File: src/rtl/johnson_step_ctrl.sv
`default_nettype none
// +----------------------------------------------------------------------------+
// | Module  : johnson_step_ctrl                                                |
// | Brief   : Johnson counter stepped a requested number of times per run,     |
// |           with pause/abort, guarded parallel load and phase decode.        |
// | Revision: 1.0                                                              |
// +----------------------------------------------------------------------------+

module johnson_step_ctrl #(
  parameter int WIDTH = 8
) (
  input  logic                          clk,
  input  logic                          reset,
  input  logic                          start,
  input  logic [4:0]                    steps,
  input  logic                          dir,
  input  logic                          pause,
  input  logic                          abort,
  input  logic                          load,
  input  logic [WIDTH-1:0]              load_val,
  output logic [WIDTH-1:0]              q,
  output logic [$clog2(2*WIDTH)-1:0]    phase,
  output logic                          busy,
  output logic                          done,
  output logic                          err
);

  localparam int              PW      = $clog2(2*WIDTH);
  localparam logic [PW:0]     C_RING  = (PW+1)'(2*WIDTH);
  localparam logic [WIDTH-1:0] C_ONE  = WIDTH'(1);

  localparam logic [1:0] ST_IDLE = 2'd0;
  localparam logic [1:0] ST_RUN  = 2'd1;
  localparam logic [1:0] ST_DONE = 2'd2;

  logic [1:0]       state_q, state_d;
  logic [WIDTH-1:0] q_q, q_d;
  logic [4:0]       rem_q, rem_d;
  logic             dir_q, dir_d;
  logic             err_q, err_d;

  logic [WIDTH-1:0] load_inv;
  logic             load_ok;
  logic [WIDTH-1:0] q_fwd;
  logic [WIDTH-1:0] q_rev;
  logic [PW:0]      pop_cnt;
  logic [PW:0]      ring_minus;

  // Ring states are a run of ones anchored at bit 0, or at the MSB.
  assign load_inv = ~load_val;
  assign load_ok  = ((load_val & (load_val + C_ONE)) == '0) ||
                    ((load_inv & (load_inv + C_ONE)) == '0);

  assign q_fwd = {q_q[WIDTH-2:0], ~q_q[WIDTH-1]};
  assign q_rev = {~q_q[0], q_q[WIDTH-1:1]};

  always_comb begin
    pop_cnt = '0;
    for (int i = 0; i < WIDTH; i++) begin
      pop_cnt = pop_cnt + {{PW{1'b0}}, q_q[i]};
    end
  end

  assign ring_minus = C_RING - pop_cnt;

  always_comb begin
    state_d = state_q;
    q_d     = q_q;
    rem_d   = rem_q;
    dir_d   = dir_q;
    err_d   = err_q;
    case (state_q)
      ST_IDLE: begin
        if (load) begin
          if (load_ok) begin
            q_d = load_val;
          end else begin
            q_d   = '0;
            err_d = 1'b1;
          end
        end else if (start) begin
          if (steps != 5'd0) begin
            state_d = ST_RUN;
            rem_d   = steps;
            dir_d   = dir;
          end else begin
            state_d = ST_DONE;
          end
        end
      end
      ST_RUN: begin
        if (abort) begin
          state_d = ST_IDLE;
          rem_d   = 5'd0;
        end else if (!pause) begin
          q_d   = dir_q ? q_rev : q_fwd;
          rem_d = rem_q - 5'd1;
          if (rem_q == 5'd1) begin
            state_d = ST_DONE;
          end
        end
      end
      ST_DONE: begin
        state_d = ST_IDLE;
      end
      default: begin
        state_d = ST_IDLE;
      end
    endcase
  end

  always_ff @(posedge clk) begin
    if (reset) begin
      state_q <= ST_IDLE;
      q_q     <= '0;
      rem_q   <= 5'd0;
      dir_q   <= 1'b0;
      err_q   <= 1'b0;
    end else begin
      state_q <= state_d;
      q_q     <= q_d;
      rem_q   <= rem_d;
      dir_q   <= dir_d;
      err_q   <= err_d;
    end
  end

  assign q     = q_q;
  assign phase = q_q[WIDTH-1] ? ring_minus[PW-1:0] : pop_cnt[PW-1:0];
  assign busy  = (state_q == ST_RUN);
  assign done  = (state_q == ST_DONE);
  assign err   = err_q;

endmodule

`default_nettype wire

File: config.mk
export PLATFORM = ihp-sg13g2
export DESIGN_NAME = johnson_step_ctrl
export DESIGN_NICKNAME = d
export VERILOG_FILES = /design/src/rtl/johnson_step_ctrl.sv
export SDC_FILE = /design/constraint.sdc
export NUM_CORES = 1
export LEC_CHECK = 0
export BUFFER_PORTS_ARGS = -buffer_cell sg13g2_buf_2
export CAP_MARGIN = 0
export CORE_UTILIZATION = 34
export DETAILED_ROUTE_END_ITERATION = 8
export PLACE_DENSITY = 0.53
export REMOVE_ABC_BUFFERS = 1
export SETUP_SLACK_MARGIN = 0.4
export SYNTH_ARGS = -nofsm -noshare
export SYNTH_HDL_FRONTEND = slang
export SYNTH_SLANG_ARGS = --single-unit
File: constraint.sdc
create_clock -name clk -period 1.55 [get_ports clk]
set_input_delay 0.465 -clock clk [delete_from_list [all_inputs] [get_ports clk]]
set_output_delay 0.465 -clock clk [all_outputs]
set_load 0.005 [all_outputs]
Word-level counts from Yosys, hierarchy flattened
Index checks and enable logic that the tools add are counted.
- word-level logic and storage cells: 65
- register bits after elaboration: 17
- output and inout bits: 15
- bitwise logic cells: 7
- reduce and logical (&&, ||, !) cells: 11
- $add $sub $neg: 11
- multiplexer cells: 20
- equal/unequal tests: 11
- operator list (kind ; count):
    $mux 8 ; 5
    $mux 5 ; 5
    $add 4x1->4 ; 4
    $add 8x1->8 const B ; 2
    $and 8x8->8 ; 2
    $logic_not 8->1 ; 2
    $pmux 8 s2 ; 1
    $mux 2 ; 6
    $ne 2x2->1 const B ; 6
    $reduce_and 4->1 ; 3
    $pmux 5 s2 ; 1
    $not 8->8 ; 1
    $eq 5x1->1 const B ; 1
    $reduce_and 5->1 ; 1
    $reduce_bool 5->1 ; 1
    $sub 5x1->5 const B ; 1
    $add 3x1->4 ; 1
    $mux 4 ; 1
    $not 1->1 ; 4
    $pmux 2 s2 ; 1
    $sub 1x4->4 const A ; 1
    $add 2x1->3 ; 1
    $ne 3x2->1 const B ; 1
    $ne 3x3->1 const B ; 1
    other kinds (7) ; 7

Logic depth before layout (Yosys ltp)
Gate-level depths: netlist of the first run.
- depth after elaboration: 9
- mapped depth: 8
- mapped depth without buffers: 6

Worst setup path after synthesis of the first run
No wires, ideal clock.
- path kind: reg-to-output
- start: register q_q[1], in the netlist q[1]
- end: output port phase[1]
- cell stages (with the launch flop): 8
- arrival: 931 ps
- data required time: 1085 ps
- path slack: 154 ps
- cells stage by stage: dfrbpq_1 -> buf_2 -> xnor2_1 -> xnor2_1 -> xnor2_1 -> a21oi_1 -> xnor2_1 -> xnor2_1
- cells in the longest elaborated chain, start to end: 9
- ends and longest elaborated chain (item ; line ; RTL):
    start: declaration ; 37 ; logic [WIDTH-1:0] q_q, q_d;
    start signal: assignment ; 121 ; q_q <= q_d;
    $add 1x1->2 * ; 60 ; pop_cnt = pop_cnt + {{PW{1'b0}}, q_q[i]};
    $add 2x1->3 * ; 60 ;
    $add 3x1->4 * ; 60 ;
    $add 4x1->4 * (4 in a row) ; 60 ;
    $sub 1x4->4 ; 64 ; assign ring_minus = C_RING - pop_cnt;
    $mux 4 * ; 129 ; assign phase = q_q[WIDTH-1] ? ring_minus[PW-1:0] : pop_cnt[PW-1:0];
    end: declaration ; 22 ; output logic [$clog2(2*WIDTH)-1:0] phase,
Mark *: on every way between the ends. The rest lies on a longest branch, timed or not.

Worst setup path in the final report of the first run
- start: register q_q[3], in the netlist q[3]
- end: output port phase[0]
- cells in the longest elaborated chain, start to end: 7
- ends and longest elaborated chain (item ; line):
    $add 3x1->4 * ; 60
    $add 4x1->4 * (4 in a row) ; 60
    $sub 1x4->4 ; 64
    $mux 4 * ; 129
Marked as above.

==> results.json, run 1 <==
{
  "status": "finished, violations left",
  "violations": "negative setup slack",
  "min_to": "err$_SDFFE_PP0P_",
  "cts_hold_buf": 0,
  "maxSlewHeadroom": 0.902,
  "clockRootBuffer": "buf_4",
  "wl_um": 5930,
  "cp_num_buf_inv": 4,
  "postSynthCellCount": 173,
  "globalplace.congestion": 0.474,
  "clk_latency_ns": 0.19,
  "setup_viol": 3,
  "die_h_um": 119,
  "syn_to_final_growth_pct": 41.4,
  "drv_slew": 0,
  "coreArea_sq_um": 6630,
  "final_nets": 283,
  "cpPeakStageDelay_ns": 0.21,
  "critPathLaunchType": "register",
  "nFillCells": 407,
  "highest_layer": "Metal4",
  "grt_pass1_wl_um": 8880,
  "switchingPower_mw": 0.327,
  "synth_warnings": 1,
  "synth_top_area_share": 0.346,
  "yosys-top-cells-area": "dfrbpq_1 35%, mux2_1 7.5%, nor2_1 6.9%",
  "die_w_um": 119,
  "synth.distinct_cells": 27,
  "post-route-period-util": 1.05,
  "drv_fanout": 0,
  "fin_util": 0.513,
  "avgSynthCellArea_sq_um": 13.9,
  "clock_path_buffers": 2,
  "path_common_cell": "xnor2_1",
  "cp-end-kind": "output port",
  "cp.required_ns": 1.08,
  "p_leak_nw": 220,
  "hold_violations": 0,
  "antenna_cells": 0,
  "multi_input_area_sq_um": 1540,
  "worst-path-max-fanout": 3,
  "finalPower_mw": 1.30,
  "finalCriticalPeriod_ns": 1.62,
  "seq_area_frac_synth": 0.346,
  "cp.arrival_ns": 1.16,
  "dr.pass1.iters": 4,
  "grt-ovfl-total": 0,
  "worstPathCellList": "xnor2_1 -> xnor2_1 -> xnor2_1 -> buf_1 -> buf_1 -> buf_1 -> xnor2_1 -> buf_2",
  "die_area_sq_um": 14200,
  "drtAntennaViolNets": 0,
  "ys_ff_latch": 17,
  "power_density_nw_per_um2": 382,
  "final_cell_mix": "34 x buf_2, 34 x buf_1, 21 x nor2_1, 17 x tiehi, 13 x nand2b_1",
  "hp-class": "reg -> reg",
  "htreeDepth": 2,
  "antenna_found_initial": 0,
  "ys.flop_type": "dfrbpq_1",
  "peakVddDrop_v": 0.00252,
  "r2r_slack_ns": 0.45,
  "start_util": 0.363,
  "io_pins": 35,
  "worstSetupPathType": "reg -> out",
  "r2r-end": "rem_q[4]$_SDFFE_PP0P_",
  "dp_hpwl_um": 4120,
  "yosysTopAreaCell": "dfrbpq_1",
  "r2r_start": "rem_q[1]$_SDFFE_PP0P_",
  "grt_usage": 0.0562,
  "hold_start": "err$_SDFFE_PP0P_",
  "wl_metal3_um": 2400,
  "clock_sinks": 17,
  "maxCapViolCount": 0,
  "crit_path_top_delay_cell": "dfrbpq_2",
  "avgRoutedWirePerCell_um": 22.5,
  "row_count": 21,
  "holdPathStages": 2,
  "clk_pin_slew_worst_paths_ns": 0.04,
  "drive_gt1_frac": 0.273,
  "wirelength_metal2_um": 3300,
  "rr_worst_depth": 6,
  "route.metal4.wl_um": 229,
  "worst_slack_ns": -0.0729,
  "clockPowerShare": 0.187,
  "rsz0062_at_grt": "true",
  "n_tap_cell": 0,
  "cts_buffers": 5,
  "drc_errors": 0,
  "timing.hold.ws_ns": 0.293,
  "fmax_mhz": 616,
  "cts_tree": "built",
  "p_sw_frac": 0.252,
  "combPwrFrac": 0.289,
  "synth_area_sq_um": 2410,
  "grt_pass1_vias": 1475,
  "worstMarginPinSlew_ns": 0.246,
  "p_seq_frac": 0.524,
  "num_vias": 1529,
  "ff_latch_area_sq_um": 846,
  "grt_max_degree": 9,
  "routed_via_density": 5.79,
  "first_iter_violations": 119,
  "io_buffer_count": 34,
  "p_int_mw": 0.972,
  "path_delay_family": "XOR/XNOR gates",
  "skew_ns": 0.00597
}
cell usage after synthesis, types with 5 or more instances:
library cell and instances:
inv_1 6, a221oi_1 10, a21oi_1 11, or2_1 5, nor3_1 11, mux2_1 10
nand2_1 11, xnor2_1 10, nor2_1 23, o21ai_1 11, dfrbpq_1 17, nand2b_1 13
nor2b_1 5, buf_2 5
state kept, by name, indices dropped and copies added, names as in the netlist:
signal / count
q: 8
rem_q: 5
state_q: 2
dir_q: 1
err: 1
cell type report:
type | instances | area share
clock buffers | 5 | 0.0213
clock inverters | 3 | 0.00480
inverters | 6 | 0.0112
multi-input cells | 140 | 0.452
flip-flops and latches | 17 | 0.249
tie cells | 17 | 0.0363
repair buffers | 76 | 0.226
kinds of logic (layout without fill, tap and decap cells):
logic type | count (synthesis) | count (layout) | synth area share
buffers and inverters | 15 | 90 | 0.0445
AO/OA/AOI/OAI | 35 | 35 | 0.158
XOR/XNOR | 12 | 12 | 0.0724
flip-flops | 17 | 17 | 0.346
other | 1 | 17 | 0.00302
AND/OR/NAND/NOR | 83 | 83 | 0.301
multiplexers | 10 | 10 | 0.0754
power by group through the flow:
stage	combinational [mW]	sequential [mW]	clock, mW
after CTS	0.329	0.680	0.251
after global placement	0.289	0.683	0
after global routing	0.413	0.685	0.274
final	0.375	0.681	0.243
after detailed placement	0.291	0.685	0
after floorplan	0.177	0.677	0
timing repair:
action                                 4_1_cts  5_1_grt
endpoints found under the hold margin        0        0
setup buffers                               12       20
pin swaps                                   24       16
setup endpoints to repair                   15       18
gates cloned                                 0        0
gates resized for setup                     16       22
per-layer routing:
| metal | vias up | GRT usage |
|---|---|---|
| Metal1 | 782 | - |
| Metal2 | 701 | 0.147 |
| Metal3 | 46 | 0.0836 |
| Metal4 | 0 | 0.00201 |
| Metal5 | - | 0 |
worst max-delay path by stage:
stage                                  from                 to  slack [ns]  cells past startpoint
after floorplan           q[1]$_SDFFE_PP0P_           phase[1]        0.17                      6
after global placement          load_val[7]  q[0]$_SDFFE_PP0P_        0.06                      8
after detailed placement        load_val[7]  q[3]$_SDFFE_PP0P_       0.007                      8
after CTS                 q[1]$_SDFFE_PP0P_           phase[1]       -0.05                      7
after global routing      q[5]$_SDFFE_PP0P_           phase[2]       -0.15                      6
final                     q[3]$_SDFFE_PP0P_           phase[0]       -0.07                      8
stage by stage:
step	TNS, ns	worst slack, ns	area [sq um]	instances
after global routing	-0.416	-0.148	3400	264
after detailed placement	0	0.00728	2830	224
final	-0.183	-0.0729	3400	264
after CTS	-0.0872	-0.0515	3110	244
after floorplan	0	0.167	2450	180
after global placement	0	0.0579	2830	224
worst reg2reg max path, stage by stage, from the launching register on:
cell,delay (ns)
dfrbpq_1,0.24
nor4_1,0.27
nand2b_1,0.13
nor2_1,0.08
mux2_1,0.11
nand3b_1,0.08
a21oi_1,0.07
No activity file was read; power rests on OpenSTA's default activity.
==> run 2: changes to the inputs <==
==> constraint.sdc (replaced) <==
create_clock -name clk -period 1.55 [get_ports clk]
set_input_delay 0.465 -clock clk [delete_from_list [all_inputs] [get_ports clk]]
set_output_delay 0.465 -clock clk [all_outputs]
set_load 0.01 [all_outputs]
==> run 2 against run 1 <==
The flow still finishes with violations (negative setup slack). Sequential share of layout area is essentially flat. Critical path depth down 1. Power rose by 0.21%. Register-to-register slack lost 0.02 ns. Fmax shrank 1.1%. Clock power hardly changed. Core utilization is 0.055 points higher. Critical path type unchanged. Critical endpoint is now phase[1]. Largest power group unchanged.
==> results.json, run 2 (same netlist as run 1, synthesis figures left out) <==
{
  "rsz0062_at_grt": "true",
  "peakVddDrop_v": 0.00233,
  "worst_slack_ns": -0.0915,
  "critPathLaunchType": "register",
  "dp_hpwl_um": 4190,
  "p_seq_frac": 0.523,
  "status": "finished, violations left",
  "drv_slew": 0,
  "row_count": 21,
  "wl_metal3_um": 2350,
  "drtAntennaViolNets": 0,
  "wl_um": 6010,
  "crit_path_top_delay_cell": "dfrbpq_2",
  "final_nets": 277,
  "htreeDepth": 2,
  "switchingPower_mw": 0.337,
  "p_leak_nw": 217,
  "clockRootBuffer": "buf_4",
  "finalCriticalPeriod_ns": 1.64,
  "cts_hold_buf": 0,
  "startpoint": "q[3]$_SDFFE_PP0P_",
  "hp-class": "reg -> reg",
  "io_pins": 35,
  "first_iter_violations": 119,
  "die_area_sq_um": 14200,
  "worstPathCellList": "xnor2_1 -> xnor2_1 -> xnor2_1 -> a21oi_2 -> xnor2_1 -> xnor2_1 -> buf_2",
  "routed_via_density": 5.72,
  "cp.required_ns": 1.08,
  "drive_gt1_frac": 0.295,
  "cpPeakStageDelay_ns": 0.21,
  "clockPowerShare": 0.184,
  "r2r_start": "state_q[1]$_SDFFE_PP0P_",
  "path_common_cell": "xnor2_1",
  "maxSlewHeadroom": 0.916,
  "rr_worst_depth": 8,
  "clock_path_buffers": 2,
  "syn_to_final_growth_pct": 41.6,
  "maxCapViolCount": 0,
  "grt_usage": 0.0583,
  "wirelength_metal2_um": 3470,
  "p_sw_frac": 0.259,
  "drc_errors": 0,
  "cp-end-kind": "output port",
  "layout_commonest_cell": "buf_2",
  "skew_ns": 0.00628,
  "io_buffer_count": 34,
  "grt_pass1_vias": 1480,
  "finalPower_mw": 1.30,
  "grt-ovfl-total": 0,
  "globalplace.congestion": 0.469,
  "n_tap_cell": 0,
  "p_int_mw": 0.965,
  "worstSetupPathType": "reg -> out",
  "avgRoutedWirePerCell_um": 23.3,
  "cts_tree": "built",
  "grt_pass1_wl_um": 9170,
  "die_h_um": 119,
  "hold_start": "err$_SDFFE_PP0P_",
  "num_vias": 1477,
  "grt_max_degree": 9,
  "setup_viol": 2,
  "clock_sinks": 17,
  "worstMarginPinSlew_ns": 0.210,
  "cts_buffers": 5,
  "dp_slack_ns": 0.0246,
  "combPwrFrac": 0.293,
  "dr.pass1.iters": 4,
  "start_util": 0.363,
  "route.metal4.wl_um": 185,
  "antenna_found_initial": 0,
  "largest_reg_flops": 8,
  "power_density_nw_per_um2": 382,
  "holdPathStages": 2,
  "worst-path-max-fanout": 4,
  "antenna_cells": 0,
  "drv_fanout": 0,
  "violations": "negative setup slack",
  "die_w_um": 119,
  "nFillCells": 421,
  "final_cell_mix": "35 x buf_2, 28 x buf_1, 20 x nor2_1, 17 x tiehi, 13 x nand2b_1",
  "clk_latency_ns": 0.19,
  "fmax_mhz": 609,
  "post-route-period-util": 1.06,
  "hold_violations": 0,
  "coreArea_sq_um": 6630,
  "clk_pin_slew_worst_paths_ns": 0.04,
  "cp.arrival_ns": 1.18
}
-- run 2: changes by cell type in the layout (fill, tap and decap cells not counted) --
cell and change:
buf_1 -6, buf_4 -2, nand2_1 -2, nand2_2 +2, buf_16 +1, buf_2 +1, nor2_1 -1, nor2_2 +1
nor4_1 -1, nor4_2 +1
-- run 2: worst max-delay path, delay by kind of cell, from the launching register on --
family	cells	cell delay, ns
AO/OA/AOI/OAI	1	0.10
buffers and inverters	1	0.10
flip-flops	1	0.21
XOR/XNOR	5	0.59
-- run 2: area by class of cell --
class | count | area (sq um) | area share
Inverter | 6 | 38.1 | 0.0112
Tie cell | 17 | 123 | 0.0362
Multi-Input combinational cell | 140 | 1560 | 0.458
Clock buffer | 5 | 72.6 | 0.0213
Clock inverter | 3 | 16.3 | 0.00479
Sequential cell | 17 | 846 | 0.248
Timing Repair Buffer | 70 | 751 | 0.221
-- run 2: repair_timing --
action                     4_1_cts  5_1_grt
setup endpoints to repair       15       22
pin swaps                       27       13
setup buffers                   19        7
resized for setup               21       22
-- run 2: stage by stage --
| stage | hold WS, ns | util | setup TNS (ns) | cell area (sq um) | cells |
|---|---|---|---|---|---|
| final | 0.294 | 0.514 | -0.147 | 3410 | 258 |
| after global routing | 0.319 | 0.514 | -0.370 | 3410 | 258 |
| after CTS | 0.297 | 0.485 | -0.111 | 3210 | 251 |
| after detailed placement | 0.286 | 0.427 | 0 | 2830 | 224 |
| after global placement | 0.280 | 0.427 | 0 | 2830 | 224 |
| after floorplan | 0.285 | - | 0 | 2450 | 180 |
-- run 2: routing by layer --
metal | part of all wire | GRT usage
Metal5 | 0 | 0
Metal4 | 0.031 | 0.00101
Metal3 | 0.39 | 0.0831
Metal2 | 0.58 | 0.158
-- run 2: path summary, 6_finish.rpt --
check / endpoint / slack [ns]
hold / removal: err$_SDFFE_PP0P_ / 0.29
hold reg to reg: err$_SDFFE_PP0P_ / 0.29
setup reg to reg: rem_q[0]$_SDFFE_PP0P_ / 0.43
setup / recovery: phase[1] / -0.09
-- run 2: power groups by stage --
stage	Clock [mW]	Combinational, mW	Sequential [mW]
2_1_floorplan	0	0.184	0.682
3_3_place_gp	0	0.301	0.683
3_5_place_dp	0	0.306	0.685
4_1_cts	0.248	0.345	0.680
5_1_grt	0.269	0.418	0.685
6_report	0.240	0.382	0.681
==> run 3: changes to the inputs <==
==> constraint.sdc (replaced) <==
create_clock -name clk -period 2 [get_ports clk]
set_input_delay 0.6 -clock clk [delete_from_list [all_inputs] [get_ports clk]]
set_output_delay 0.6 -clock clk [all_outputs]
set_load 0.01 [all_outputs]
==> run 3 against run 2 <==
The flow now finishes without violations. First-iteration DRC count down 34%. Via count down 7.9%. Non-clock buffer count down 18. Critical endpoint unchanged.
==> results.json, run 3 (same netlist as run 1, synthesis figures left out) <==
{
  "status": "complete, no violations",
  "fmax_mhz": 570,
  "worstSetupPathType": "reg -> out",
  "cpPeakStageDelay_ns": 0.23,
  "worstMarginPinSlew_ns": 0.327,
  "rsz0062_at_grt": "true",
  "dr.pass1.iters": 4,
  "clk_latency_ns": 0.19,
  "grt-ovfl-total": 0,
  "die_w_um": 119,
  "dp_hpwl_um": 4180,
  "worstPathCellList": "buf_2 -> xor2_1 -> xnor2_1 -> a21oi_2 -> xnor2_1 -> xnor2_1 -> buf_2",
  "io_pins": 35,
  "skew_ns": 0.00716,
  "start_util": 0.363,
  "peakVddDrop_v": 0.00177,
  "clockRootBuffer": "buf_4",
  "rr_worst_depth": 7,
  "clock_sinks": 17,
  "cp.required_ns": 1.40,
  "post-route-period-util": 0.878,
  "cts_buffers": 5,
  "layout_commonest_cell": "buf_2",
  "final_nets": 259,
  "drc_errors": 0,
  "hp-class": "reg -> reg",
  "min_to": "err$_SDFFE_PP0P_",
  "syn_to_final_growth_pct": 25.0,
  "largest_reg_flops": 8,
  "holdPathStages": 2,
  "drv_fanout": 0,
  "tns_ns": 0,
  "drtAntennaViolNets": 0,
  "row_count": 21,
  "n_tap_cell": 0,
  "routed_via_density": 5.67,
  "setup_viol": 0,
  "maxCapViolCount": 0,
  "path_delay_family": "XOR/XNOR gates",
  "hold_start": "err$_SDFFE_PP0P_",
  "critPathLaunchType": "register",
  "cts_hold_buf": 0,
  "p_leak_nw": 232,
  "crit_path_top_delay_cell": "dfrbpq_2",
  "hold_violations": 0,
  "num_vias": 1360,
  "maxSlewHeadroom": 0.870,
  "io_buffer_count": 34,
  "finalCriticalPeriod_ns": 1.76,
  "cp_num_buf_inv": 2,
  "globalplace.congestion": 0.470,
  "r2r-end": "rem_q[0]$_SDFFE_PP0P_",
  "power_density_nw_per_um2": 318,
  "grt_pass1_wl_um": 8340,
  "htreeDepth": 2,
  "die_area_sq_um": 14200,
  "startpoint": "q[6]$_SDFFE_PP0P_",
  "drv_slew": 0,
  "first_iter_violations": 79,
  "coreArea_sq_um": 6630,
  "path_common_cell": "xnor2_1",
  "grt_max_degree": 9,
  "fin_util": 0.453,
  "antenna_found_initial": 0,
  "clk_pin_slew_worst_paths_ns": 0.04,
  "final_cell_mix": "36 x buf_2, 22 x nor2_1, 17 x tiehi, 16 x buf_1, 13 x nand2b_1",
  "cp-end-kind": "output port",
  "wl_um": 5360,
  "cp.arrival_ns": 1.16,
  "clock_path_buffers": 2,
  "grt_usage": 0.0518,
  "r2r_start": "state_q[0]$_SDFFE_PP0P_",
  "antenna_cells": 0,
  "avgRoutedWirePerCell_um": 22.3,
  "die_h_um": 119,
  "drive_gt1_frac": 0.217,
  "grt_pass1_vias": 1391,
  "r2r_slack_ns": 0.79,
  "worst-path-max-fanout": 6,
  "cts_tree": "built"
}
-- run 3: cell types whose count changed in the layout (fill, tap and decap cells not counted), sizes merged --
cell / before / now
buf: 75 / 57
-- run 3: worst reg2reg max path, stage delays in order (launching register included) --
cell,delay (ns)
dfrbpq_1,0.27
nor2b_1,0.21
a21oi_1,0.12
nand2b_1,0.05
or2_1,0.12
buf_1,0.14
a221oi_1,0.06
nor3_1,0.10
-- run 3: cell type report --
class,count,area [sq um]
Clock inverter,3,16.3
Inverter,6,34.5
Fill cell,449,3620
Tie cell,17,123
Sequential cell,17,842
Multi-Input combinational cell,140,1480
Clock buffer,5,72.6
Timing Repair Buffer,52,443
-- run 3: power breakdown --
part,switching [mW],internal (mW)
Clock,0.0833,0.0963
Combinational,0.127,0.124
Sequential,0.0275,0.498
-- run 3: how the worst max path moves through the flow --
stage	endpoint	slack [ns]	depth (start not counted)
floorplan	phase[1]	0.44	6
CTS	phase[1]	0.24	7
global route	phase[1]	0.16	7
detailed placement	q[7]$_SDFFE_PP0P_	0.25	7
global placement	q[7]$_SDFFE_PP0P_	0.34	7
finish	phase[1]	0.24	7
-- run 3: metal layers --
layer | GRT usage | up-vias | wire [um]
Metal3 | 0.0775 | 44 | 2180
Metal1 | - | 732 | -
Metal4 | 0 | 0 | 217
Metal5 | 0 | - | 0
Metal2 | 0.137 | 584 | 2960
-- run 3: metrics by stage --
step | power [mW] | cells | hold slack [ns] | area (sq um) | setup slack (ns)
after floorplan | 0.671 | 180 | 0.285 | 2450 | 0.438
after global placement | 0.756 | 220 | 0.275 | 2800 | 0.343
after detailed placement | 0.762 | 220 | 0.288 | 2800 | 0.245
after CTS | 0.960 | 236 | 0.300 | 2970 | 0.242
after global routing | 1.01 | 240 | 0.318 | 3010 | 0.160
final | 0.957 | 240 | 0.293 | 3010 | 0.245
-- run 3: repair_timing --
action | in CTS | in global routing
gates resized for setup | 7 | 3
setup endpoints to repair | 3 | 9
pin swaps | 5 | 4
setup buffers | 8 | 4
gates cloned | 0 | 0
